**src/rtl/alu_operand_loader_pkg.sv**
```systemverilog
// Shared definitions for the operand loader and the two-operand ALU it feeds.
//   state_e          : loader FSM state encoding (3-bit)
//   OP_ADD..OP_OR    : 2-bit ALU opcode values, also decoded by the ALU itself
//   signed_overflow  : overflow rule for a captured result, from sign bits only
package alu_operand_loader_pkg;

  typedef enum logic [2:0] {
    S_A    = 3'd0,  // waiting for operand A
    S_B    = 3'd1,  // waiting for operand B
    S_OP   = 3'd2,  // waiting for the opcode word
    S_EXEC = 3'd3,  // ALU settles on registered operands, result captured at end
    S_RESP = 3'd4   // result presented until the consumer takes it
  } state_e;

  localparam logic [1:0] OP_ADD = 2'h0;
  localparam logic [1:0] OP_SUB = 2'h1;
  localparam logic [1:0] OP_AND = 2'h2;
  localparam logic [1:0] OP_OR  = 2'h3;

  // Two's-complement overflow: for add the operands share a sign and the
  // result sign differs; for sub the operands differ in sign and the result
  // sign differs from A. Logic ops never overflow.
  function automatic logic signed_overflow(input logic [1:0] sel,
                                           input logic       a_msb,
                                           input logic       b_msb,
                                           input logic       c_msb);
    logic ovf;
    ovf = 1'b0;
    case (sel)
      OP_ADD:  ovf = (a_msb == b_msb) && (c_msb != a_msb);
      OP_SUB:  ovf = (a_msb != b_msb) && (c_msb != a_msb);
      default: ovf = 1'b0;
    endcase
    return ovf;
  endfunction

endpackage

```
**src/rtl/alu_operand_loader.sv**
```systemverilog
// Sequential front end for the external two-operand ALU.
// Loads A, B and an opcode word over a valid/ready stream, holds them in
// registers driving the ALU, captures the ALU result after one exec cycle and
// offers it (with a signed-overflow flag) on a valid/ready result port.
//   i_clk, i_reset          : clock, synchronous active-high reset
//   i_data/i_valid/o_ready  : input word stream (A, B, opcode in [1:0])
//   o_dataA/o_dataB/o_sel   : registered operands and opcode to the ALU
//   i_dataC                 : combinational ALU result
//   o_result/o_overflow     : captured result and overflow flag
//   o_result_valid/i_result_ready : result handshake
module alu_operand_loader
  import alu_operand_loader_pkg::*;
#(
  parameter int N_BITS = 16
) (
  input  logic              i_clk,
  input  logic              i_reset,
  input  logic [N_BITS-1:0] i_data,
  input  logic              i_valid,
  output logic              o_ready,
  output logic [N_BITS-1:0] o_dataA,
  output logic [N_BITS-1:0] o_dataB,
  output logic [1:0]        o_sel,
  input  logic [N_BITS-1:0] i_dataC,
  output logic [N_BITS-1:0] o_result,
  output logic              o_overflow,
  output logic              o_result_valid,
  input  logic              i_result_ready
);

  state_e state, state_next;
  logic   accept;

  // Handshake outputs come from the state register only, so there is no
  // combinational path from i_valid or i_result_ready to them.
  assign o_ready        = (state == S_A) || (state == S_B) || (state == S_OP);
  assign o_result_valid = (state == S_RESP);
  assign accept         = i_valid && o_ready;

  // NOTE: state and data registers use non-blocking assignments so every
  // flop samples the pre-edge values of the others.
  always_ff @(posedge i_clk) begin
    if (i_reset) state <= S_A;
    else         state <= state_next;
  end

  always_comb begin
    state_next = state;
    case (state)
      S_A:     if (accept) state_next = S_B;
      S_B:     if (accept) state_next = S_OP;
      S_OP:    if (accept) state_next = S_EXEC;
      S_EXEC:  state_next = S_RESP;
      S_RESP:  if (i_result_ready) state_next = S_A;
      default: state_next = S_A;
    endcase
  end

  // Operand registers keep their values after a transaction until the next
  // accept overwrites them; reset discards any partially loaded operands.
  always_ff @(posedge i_clk) begin
    if (i_reset) begin
      o_dataA    <= '0;
      o_dataB    <= '0;
      o_sel      <= OP_ADD;
      o_result   <= '0;
      o_overflow <= 1'b0;
    end else begin
      if (accept && state == S_A)  o_dataA <= i_data;
      if (accept && state == S_B)  o_dataB <= i_data;
      if (accept && state == S_OP) o_sel   <= i_data[1:0];
      // The ALU has had a full cycle on the registered operands by now.
      if (state == S_EXEC) begin
        o_result   <= i_dataC;
        o_overflow <= signed_overflow(o_sel, o_dataA[N_BITS-1],
                                      o_dataB[N_BITS-1], i_dataC[N_BITS-1]);
      end
    end
  end

endmodule
```
**config.mk**
```make
export PLATFORM = ihp-sg13g2
export DESIGN_NAME = alu_operand_loader
export DESIGN_NICKNAME = d
export VERILOG_FILES = /design/src/rtl/alu_operand_loader_pkg.sv /design/src/rtl/alu_operand_loader.sv
export SDC_FILE = /design/constraint.sdc
export NUM_CORES = 1
export LEC_CHECK = 0
export CAP_MARGIN = 20
export CORE_MARGIN = 22
export CORE_UTILIZATION = 46
export DETAILED_ROUTE_END_ITERATION = 10
export DONT_BUFFER_PORTS = 1
export PLACE_DENSITY = 0.74
export SYNTH_ARGS = -nofsm -noshare
export SYNTH_HDL_FRONTEND = slang
export SYNTH_SLANG_ARGS = --single-unit
```
**constraint.sdc**
```tcl
create_clock -name i_clk -period 1.13 [get_ports i_clk]
set_input_delay 0.113 -clock i_clk [delete_from_list [all_inputs] [get_ports i_clk]]
set_output_delay 0.113 -clock i_clk [all_outputs]
set_load 0.05 [all_outputs]
```
# == Word level (Yosys, flattened, before mapping) ==
# Index checks and enable logic that the tools add are counted.
# word_totals
inputBits,36
elab_cells,35
reg_bits,54
# classes
n_reduce_logical,11
n_eq_ne,12
muxes,6
# op_table
operator,count
$pmux W3 S5,1
$mux W3,4
$eq A3 B2 Y1 const B,2
$logic_and A1 B1 Y1,6
$ne A2 B2 Y1 const B,3
$reduce_and A4 Y1,1
$eq A3 B1 Y1 const B,1
$eq A3 B3 Y1 const B,1
$logic_not A3 Y1,1
$eq A2 B1 Y1 const B,1
$logic_not A2 Y1,1
$logic_or A1 B1 Y1,2
$ne A1 B1 Y1,2
$ne A2 B1 Y1 const B,1
$pmux W1 S2,1
$eq A1 B1 Y1,1

# == Logic depth before layout (Yosys ltp) ==
# Gate-level depths: netlist of run 1.
# logic_depth
word_depth,6
depth_mapped,6

# == Worst setup path before layout of run 1 ==
# Ideal clock, no wire load.
# synth_path
path_kind,reg2reg
start,register o_dataB[15]
end,register o_overflow
setup_ns,0.127
n_path_buf,0
required_ns,1.003
slack_ns,0.230
arrival_ns,0.773
synth_period_minus_slack_ns,0.900
stages_incl_launch_ff,5
path_cell_list,dfrbpq_1 -> xor2_1 -> mux2_1 -> a22oi_1 -> nor2_1
# synth_via
elab_chain_len,3
elab_cells_between_ends,5
# synth_lines
element,line,text
from (decl),alu_operand_loader.sv:22,"output logic [N_BITS-1:0] o_dataB,"
from (signal assigned),alu_operand_loader.sv:70,if (accept && state == S_B) o_dataB <= i_data;
$ne A1 B1 Y1 or $eq A1 B1 Y1 (tied branches),"alu_operand_loader_pkg.sv:31, alu_operand_loader_pkg.sv:30",
"$logic_and A1 B1 Y1, on equally long branches","alu_operand_loader_pkg.sv:31, alu_operand_loader_pkg.sv:30",
$pmux W1 S2 *,alu_operand_loader_pkg.sv:29,case (sel)
to (signal assigned),alu_operand_loader.sv:75,"o_overflow <= signed_overflow(o_sel, o_dataA[N_BITS-1],"
to (decl),alu_operand_loader.sv:26,"output logic o_overflow,"
# Mark *: on every way between the ends. The rest lies on a longest branch, timed or not.
# A chain may end at the register's enable or synchronous reset.

# == Worst setup path in the final report of run 1 ==
# layout_path
start,register state[0]
end,register state[0]
# layout_via
elab_chain_len,6
elab_cells_between_ends,14
# layout_lines
element,line,text
from (decl),alu_operand_loader.sv:31,"state_e state, state_next;"
from (signal assigned),alu_operand_loader.sv:44,else state <= state_next;
$eq A3 B1 Y1 or $logic_not A3 Y1 (tied branches),"alu_operand_loader.sv:36, alu_operand_loader.sv:49",
$logic_or A1 B1 Y1 (2 in a row),alu_operand_loader.sv:36,assign o_ready = (state == S_A) || (state == S_B) || (state == S_OP);
$logic_and A1 B1 Y1,alu_operand_loader.sv:38,assign accept = i_valid && o_ready;
$ne A2 B2 Y1 (no source line),--,
$reduce_and A4 Y1 (no source line),--,
# Several ways; a longest one is shown, not always the timed one.

==> reports/metrics.yaml, run 1 <==
status: "finished with violations"
violations: "fanout limit"
maxCapViolCount: 0
setup_viol: 0
clk_pin_slew_ns: 0.05
initialDrtViolationCount: 103
cellPowerDensity_nw_per_um2: 671.0
metal2Wirelength_um: 5479
num_vias: 1809
dp_hpwl_um: 6862
hp-class: "primary input to flip-flop"
clockBufferDepth: 2
grt_antenna_before_repair: 0
clk_latency_ns: 0.23
synthTopCellsByCount: "nand2_1, dfrbpq_1, a21oi_1, nand2_2, a21oi_2"
drive_gt1_share_pct: 17.18
clock.fmax_mhz: 920.7
grt_util_metal3_pct: 8.603
routabilityCongestion: 0.5093
htreeDepth: 3
finClkSkew_ns: 0.002700
cts_buffers: 9
yosys.area.top_type_share_pct: 58.27
comb_power_share_pct: 7.8
finalCritPeriodShare_pct: 96.11
syn_avg_cell_area_um2: 18.38
coreArea_um2: 9718
synthTopCellsByArea: "dfrbpq_1, nand2_1, a21oi_1"
fin_nets: 391
synth_cell_type_count: 23
leakagePower_nw: 283.4
crit_arrival_ns: 1.20
worst_pin_slew_ns: 0.2571
ios: 89
intPower_w: 0.003098
viasPerCell: 5.096
yosys_most_used_dff: "dfrbpq_1"
dr_wl_metal4_um: 31
synthesis.area_um2: 4540
num_rows: 26
ys_seq_area_share_pct: 58.27
synth_simple_gate_area_share_pct: 21.66
drt_wl_total_um: 9351
use_metal4_pct: 0
p_sw_share_pct: 17.91
endpoint_kind: "flip-flop"
cp_max_fo: 5
crit_type: "flip-flop to flip-flop"
post-route-util_pct: 57.88
synth_compound_area_share_pct: 13.03
die_x_um: 143.3
syn_to_final_growth_pct: 23.90
synthCells: 247
yosysWarnings: 1
n_tap_cell: 0
drtPass1Iterations: 4
drv_fanout: 1
dr_wl_metal3_um: 3839
cts.sinks: 54
required_ns: 1.24
cts_tree: "done"
io_buffers: 0
pre_cts_ws_ns: 0.09294
max_slew_margin_pct: 89.75
ant_nets: 0
die_area_um2: 20550
pwr-share-clk_pct: 18.2
grt_pass1_vias: 1786
grt_pass1_wl_um: 12700
start_util_pct: 46.71
setup_ws_ns: 0.04390
die_y_um: 143.3
busiest_layer: "Metal2"
hold_viol_final: 0
crit_path_start_kind: "flip-flop"
total_power_w: 0.003774
maxSlewViolCount: 0
grtUsagemetal2_pct: 15.80
power_switching_w: 0.0006758
irDropWorstVdd_mv: 8.675
synth_xor_area_share_pct: 0.3197
clk_root_buffer_cell: "buf_4"
yosysMostFrequentCell: "nand2_1"
grt-ovfl-total: 0
fin_crit_ns: 1.086
antenna_cells: 0
detail_route.wl_per_cell_um: 26.34
route.detailed.drc: 0
p_seq_share_pct: 73.9
synthMuxAreaShare_pct: 1.199
synth_comb_area_leader: "simple AND/OR/NAND/NOR gates"
synth_seq_cells: 54
track_usage_pct: 5.869
grt_max_degree: 55
synth.largest_area_cell: "dfrbpq_1"
## per-layer routing
metal | vias up | share of wire (%)
Metal1 | 1012 | -
Metal2 | 789 | 59
Metal3 | 8 | 41
Metal4 | 0 | 0.33
Metal5 | - | 0
## critical path: stages (launching register included)
cell           delay (ns)
dfrbpq_2             0.21
nor2b_2              0.15
a21oi_1              0.09
nor3_1               0.11
dlygate4sd3_1        0.40
## area by class of cell
cell class,count,area [µm²]
Timing Repair Buffer,59,791.1
Multi-Input combinational cell,176,1647
Tie cell,54,391.9
Inverter,1,5.443
Clock inverter,2,10.89
Clock buffer,9,130.6
Fill cell,531,4093
Sequential cell,54,2647
## placed cells by master, fill, tap and decap left out
cell type	instances
nand2_1	78
tiehi	54
dfrbpq_1	53
dlygate4sd3_1	35
a21oi_1	32
nand2_2	22
a21oi_2	20
buf_1	19
buf_4	9
nor2_1	4
nor2b_1	4
buf_2	4
and2_1	3
nor2b_2	3
mux2_1	3
inv_1	3
nor3_1	2
nor2_2	1
nand3b_1	1
nand2b_1	1
xor2_1	1
a22oi_1	1
buf_16	1
dfrbpq_2	1
## power groups by stage
stage / clock network, W / logic, W / registers (W)
after floorplan: 0 / 0.000181 / 0.00282
after global placement: 0 / 0.000172 / 0.00283
after detailed placement: 0 / 0.000176 / 0.00283
after CTS: 0.000723 / 0.000182 / 0.00279
after global routing: 0.000771 / 0.000326 / 0.00279
final: 0.000689 / 0.000295 / 0.00279
## flip-flops by register name, indices dropped and copies added (netlist names)
register and cells:
o_dataA 16, o_dataB 16, o_result 16, state 3
o_sel 2, o_overflow 1
## cells by family after synthesis
kind of cell	count (synthesis)
AND/OR/NAND/NOR	119
multiplexers	3
buffers and inverters	16
AO/OA/AOI/OAI	53
other	1
XOR/XNOR	1
flip-flops	54
## worst paths after layout
kind | start | endpoint | depth (start not counted) | slack, ns
hold reg to reg | o_sel[1] | o_overflow | 3 | 0.38
setup reg to reg | state[0] | state[0] | 4 | 0.04
hold / removal | i_result_ready | state[2] | 2 | 0.05
setup / recovery | state[0] | state[0] | 4 | 0.04
## timing repair
item	CTS	global route
setup buffers	0	2
setup endpoints to repair	0	6
resized for setup	0	3
hold endpoints to repair	54	51
hold buffers	2	34
## metrics by stage
step	hold slack (ns)	instances	setup TNS, ns	cell area [µm²]
2_1_floorplan	0.2122	300	0	4924
3_3_place_gp	0.1843	306	0	4844
3_5_place_dp	0.1878	306	0	4844
4_1_cts	-0.06568	319	0	5019
5_1_grt	0.02918	355	-0.00001099	5625
6_report	0.04519	355	0	5625
Note: power is estimated with default switching activity, not from simulation.
==> run 2, diff against run 1 <==
ABC_CLOCK_PERIOD_IN_PS = 1130   (was not set)
GPL_TIMING_DRIVEN = 0   (was not set)
==> reports/metrics.yaml, run 2 (same netlist as run 1, synthesis figures left out) <==
whs_ns: -0.01200  # -0.05720 ns
ant_nets: 0  # unchanged
worstPathCellList: "nor2b_2 -> and2_1 -> buf_8 -> buf_16 -> buf_4 -> nand2_2 -> a21oi_2"
cellPowerDensity_nw_per_um2: 661.0  # -1.5%
hold_viol_final: 1  # +1
cts.sinks: 54  # unchanged
crit_path_start_kind: "flip-flop"
maxSlewViolCount: 0  # unchanged
num_vias: 1895  # +4.8%
crit_type: "flip-flop to flip-flop"
r2r_end: "o_dataB[3]"
grt-ovfl-total: 0  # unchanged
clk_root_buffer_cell: "buf_4"
worst_r2r_path_depth: 7  # +3
die_y_um: 143.3  # unchanged
detail_route.wl_per_cell_um: 27.73  # +5.3%
ios: 89  # unchanged
drv_fanout: 0  # -1
cts_tree: "done"
fin_nets: 396  # +1.3%
metal2Wirelength_um: 5623  # +2.6%
endpoint_kind: "flip-flop"
io_buffers: 0  # unchanged
cts_buffers: 9  # unchanged
dp_hpwl_um: 7715  # +12%
r2r-start: "state[0]"
die_x_um: 143.3  # unchanged
maxCapViolCount: 0  # unchanged
leakagePower_nw: 282.0  # -0.48%
n_tap_cell: 0  # unchanged
drive_gt1_share_pct: 20.83  # +3.7 points
dr_wl_metal4_um: 116  # +270%
grt_max_degree: 9  # -84%
cp_slowest_cell: "dfrbpq_2"
drt_wl_total_um: 9983  # +6.8%
dr_wl_metal3_um: 4235  # +10%
clock.fmax_mhz: 937.8  # +1.9%
slowest_delay_ns: 0.23  # -0.17 ns
die_area_um2: 20550  # unchanged
totalNegativeSetupSlack_ns: 0  # unchanged
grt_pass1_vias: 2011  # +13%
clockBufferDepth: 2  # unchanged
status: "finished with violations"
track_usage_pct: 6.967  # +1.1 points
cp_top_family: "simple AND/OR/NAND/NOR gates"
grt_antenna_before_repair: 0  # unchanged
irDropWorstVdd_mv: 6.377  # -26%
clk_pin_slew_ns: 0.05  # about the same
cp_max_fo: 8  # +3
violations: "hold timing"
setup_viol: 0  # unchanged
route.detailed.drc: 0  # unchanged
fin_crit_ns: 1.066  # -0.01974 ns
finalCritPeriodShare_pct: 94.37  # -1.7 points
drtPass1Iterations: 4  # unchanged
worst_pin_slew_ns: 0.4824  # +0.2253 ns
num_rows: 26  # unchanged
hold_depth: 2  # unchanged
multi_input_area_um2: 1647  # unchanged
hp-class: "primary input to flip-flop"
final_cell_mix: "nand2_1, tiehi, dfrbpq_1"
routabilityCongestion: 0.5118  # +0.49%
initialDrtViolationCount: 80  # -22%
viasPerCell: 5.264  # +3.3%
antenna_cells: 0  # unchanged
start_util_pct: 46.71  # unchanged
fill_cells: 501  # -5.6%
coreArea_um2: 9718  # unchanged
crit_buf_inv: 3  # +2
rsz0062_at_grt: "false"
layout.cells.non_filler: 360  # +1.4%
grt_pass1_wl_um: 15130  # +19%
crit_arrival_ns: 1.17  # -0.03 ns
top_regs: "o_dataA (16), o_dataB (16), o_result (16)"
endpoint: "o_dataB[3]"
r2r_setup_slack_ns: 0.06  # +0.02 ns
syn_to_final_growth_pct: 27.22
htreeDepth: 3  # unchanged
total_power_w: 0.003817  # +1.2%
cp-startpoint: "state[0]"
layout_commonest_cell: "nand2_1"
finClkSkew_ns: 0.003190  # +0.0004902 ns
max_slew_margin_pct: 80.76  # -9.0 points
register_area_um2: 2649  # about the same
post-place-cells: 313  # +2.3%
required_ns: 1.23  # about the same
path_depth: 7  # +3
clk_latency_ns: 0.23  # about the same
run 2: worst min-delay path by stage:
stage	startpoint	endpoint	slack, ns
2_1_floorplan	i_data[10]	o_dataA[10]	0.21
3_3_place_gp	i_data[1]	o_dataB[1]	0.21
3_5_place_dp	i_data[6]	o_dataA[6]	0.22
4_1_cts	i_data[5]	o_dataA[5]	0.005
5_1_grt	i_data[5]	o_dataA[5]	-0.02
6_report	i_data[5]	o_dataA[5]	-0.01
run 2: worst reg2reg max path: cells and delay by family (launching register included):
family	cells	stage delay, ns
AOI/OAI and AO/OA	1	0.06
buffers and inverters	3	0.29
DFF	1	0.23
and+or+nand+nor	3	0.35
run 2: per-layer routing:
| layer | share of wire, % | global-route usage [%] |
|---|---|---|
| Metal2 | 56 | 19.15 |
| Metal5 | 0.080 | 0 |
| Metal4 | 1.2 | 0 |
| Metal3 | 42 | 9.919 |
run 2: area by class of cell:
class,instances,area share [%]
buffer,15,4.116
clock buffer,9,2.262
clock inverter,2,0.1885
inverter,1,0.09425
multi-input combinational,176,28.53
sequential,54,45.87
tie,54,6.786
timing repair buffer,49,12.16
run 2: repair_timing:
item / in CTS / in global routing
resized for setup: 9 / 7
endpoints found under the setup margin: 24 / 19
hold buffers: 34 / 0
cloned: 0 / 0
setup buffers: 1 / 1
endpoints found under the hold margin: 48 / 0
run 2: power by group:
group	internal (W)	switching (W)	total (W)
registers	0.00266	0.000139	0.00280
logic	0.000163	0.000159	0.000322
clock network	0.000299	0.000394	0.000693
run 2: stage by stage:
step | hold slack [ns] | util, % | worst slack [ns] | cell area [µm²]
floorplan | 0.2122 | - | 0.2300 | 4924
finish | -0.01200 | 59.43 | 0.06364 | 5775
global route | -0.02421 | 59.43 | 0.005873 | 5775
global placement | 0.2142 | 50.67 | 0.1388 | 4924
CTS | 0.005114 | 59.11 | 0.01497 | 5744
detailed placement | 0.2156 | 51.64 | -0.1361 | 5019
==> run 3, diff against run 2 <==
BUFFER_PORTS_ARGS = -buffer_cell sg13g2_buf_1   (was not set)
DONT_BUFFER_PORTS = not set   (was 1)
PLACE_DENSITY = 0.85   (was 0.74)
==> reports/metrics.yaml, run 3 (same netlist as run 1, synthesis figures left out) <==
endpoint_kind: "flip-flop"
viasPerCell: 4.868  # -7.5%
antenna_cells: 0  # unchanged
dp_hpwl_um: 8264  # +7.1%
top_regs: "o_dataA (16), o_dataB (16), o_result (16)"
syn_to_final_growth_pct: 29.38
clk_root_buffer_cell: "buf_4"
layout.cells.non_filler: 416  # +16%
ant_nets: 0  # unchanged
cellPowerDensity_nw_per_um2: 645.9  # -2.3%
route.detailed.drc: 0  # unchanged
routabilityCongestion: 0.5355  # +4.6%
drv_fanout: 0  # unchanged
worst_r2r_path_depth: 7  # unchanged
die_y_um: 143.3  # unchanged
maxSlewViolCount: 0  # unchanged
htreeDepth: 3  # unchanged
cpMostUsedCell: "buf_2"
worstPathCellList: "nand3b_1 -> buf_2 -> buf_4 -> buf_2 -> buf_2 -> nand2_1 -> a21oi_1"
hp-class: "primary input to flip-flop"
max_slew_margin_pct: 90.22  # +9.5 points
track_usage_pct: 6.912  # -0.055 points
die_area_um2: 20550  # unchanged
layout_commonest_cell: "buf_1"
status: "completed"
die_x_um: 143.3  # unchanged
crit_path_start_kind: "flip-flop"
finalCritPeriodShare_pct: 93.21  # -1.2 points
worst_pin_slew_ns: 0.2452  # -0.2372 ns
grt_pass1_vias: 2179  # +8.4%
slowest_delay_ns: 0.24  # about the same
cts.sinks: 54  # unchanged
post-place-cells: 400  # +28%
clk_latency_ns: 0.23  # about the same
clockBufferDepth: 2  # unchanged
n_tap_cell: 0  # unchanged
initialDrtViolationCount: 94  # +18%
rsz0062_at_grt: "false"
final_cell_mix: "buf_1, nand2_1, tiehi"
clock.fmax_mhz: 949.5  # +1.2%
ios: 89  # unchanged
multi_input_area_um2: 1647  # unchanged
start_util_pct: 46.71  # unchanged
cp_slowest_cell: "dfrbpq_2"
grt_pass1_wl_um: 15090  # -0.28%
cts_buffers: 9  # unchanged
crit_arrival_ns: 1.15  # -0.02 ns
required_ns: 1.23  # about the same
detail_route.wl_per_cell_um: 23.94  # -14%
num_vias: 2025  # +6.9%
fin_crit_ns: 1.053  # -0.01312 ns
crit_type: "flip-flop to flip-flop"
cp_max_fo: 8  # unchanged
drtPass1Iterations: 4  # unchanged
maxCapViolCount: 0  # unchanged
register_area_um2: 2649  # unchanged
finClkSkew_ns: 0.004125  # +0.0009351 ns
num_rows: 26  # unchanged
irDropWorstVdd_mv: 5.256  # -18%
fill_cells: 522  # +4.2%
cts_tree: "done"
io_buffers: 87  # +87
hold_depth: 3  # +1
hold_viol_final: 0  # -1
coreArea_um2: 9718  # unchanged
grt-ovfl-total: 0  # unchanged
clk_pin_slew_ns: 0.05  # about the same
whs_ns: 0.04255  # +0.05455 ns
leakagePower_nw: 268.2  # -4.9%
grt_antenna_before_repair: 0  # unchanged
drt_wl_total_um: 9960  # -0.23%
grt_max_degree: 9  # unchanged
drive_gt1_share_pct: 17.55  # -3.3 points
fin_nets: 452  # +14%
setup_viol: 0  # unchanged
## run 3: worst max-delay path, delay by kind of cell, from the launching register on
family / cells / cell delay, ns
simple gates: 2 / 0.17
buf+inv: 4 / 0.44
compound gates: 1 / 0.09
flops: 1 / 0.24
## run 3: worst paths after layout
path              start           end  slack, ns
max            state[2]  o_result[10]       0.08
min          i_dataC[9]   o_result[9]       0.04
max reg2reg    state[2]  o_result[10]       0.08
min reg2reg  o_dataB[9]    o_dataB[9]       0.30
## run 3: metal layers
metal   global-route usage, %  share of wire (%)  vias up  wire length (µm)
Metal3                  10.80                 46       27              4555
Metal2                  17.72                 53      866              5275
Metal4                      0                1.3        0               128
Metal1                      -                  -     1132                 -
Metal5                      0                  0        -                 0
## run 3: layout make-up
cell class / instances / area share (%)
plain buffers: 15 / 4.047
clock buffers: 9 / 2.224
clock inverters: 2 / 0.1854
inverters: 1 / 0.09268
multi-input cells: 176 / 28.05
flip-flops and latches: 54 / 45.10
tie cells: 54 / 6.673
repair buffers: 105 / 13.62
## run 3: repair_timing
item	CTS	global route
setup endpoints to repair	24	27
pin swaps	0	1
hold endpoints to repair	1	0
hold buffers	1	0
gates resized for setup	6	7
setup buffers	1	3
## run 3: per-stage QoR
step	utilization (%)	cell area, µm²	power [W]	setup slack, ns	TNS (ns)
2_1_floorplan	-	4924	0.003002	0.2300	0
3_3_place_gp	57.17	5556	0.003113	0.1858	0
3_5_place_dp	58.14	5650	0.003135	-0.1351	-2.736
4_1_cts	59.99	5830	0.003821	-0.001460	-0.001460
5_1_grt	60.44	5873	0.003927	0.01137	0
6_report	60.44	5873	0.003794	0.07676	0
## run 3: power breakdown
group / total [W] / switching, W / internal [W]
sequential: 0.00269 / 0.0000249 / 0.00266
clock: 0.000686 / 0.000387 / 0.000299
combinational: 0.000420 / 0.000283 / 0.000138
total: 0.00379 / 0.000694 / 0.00310
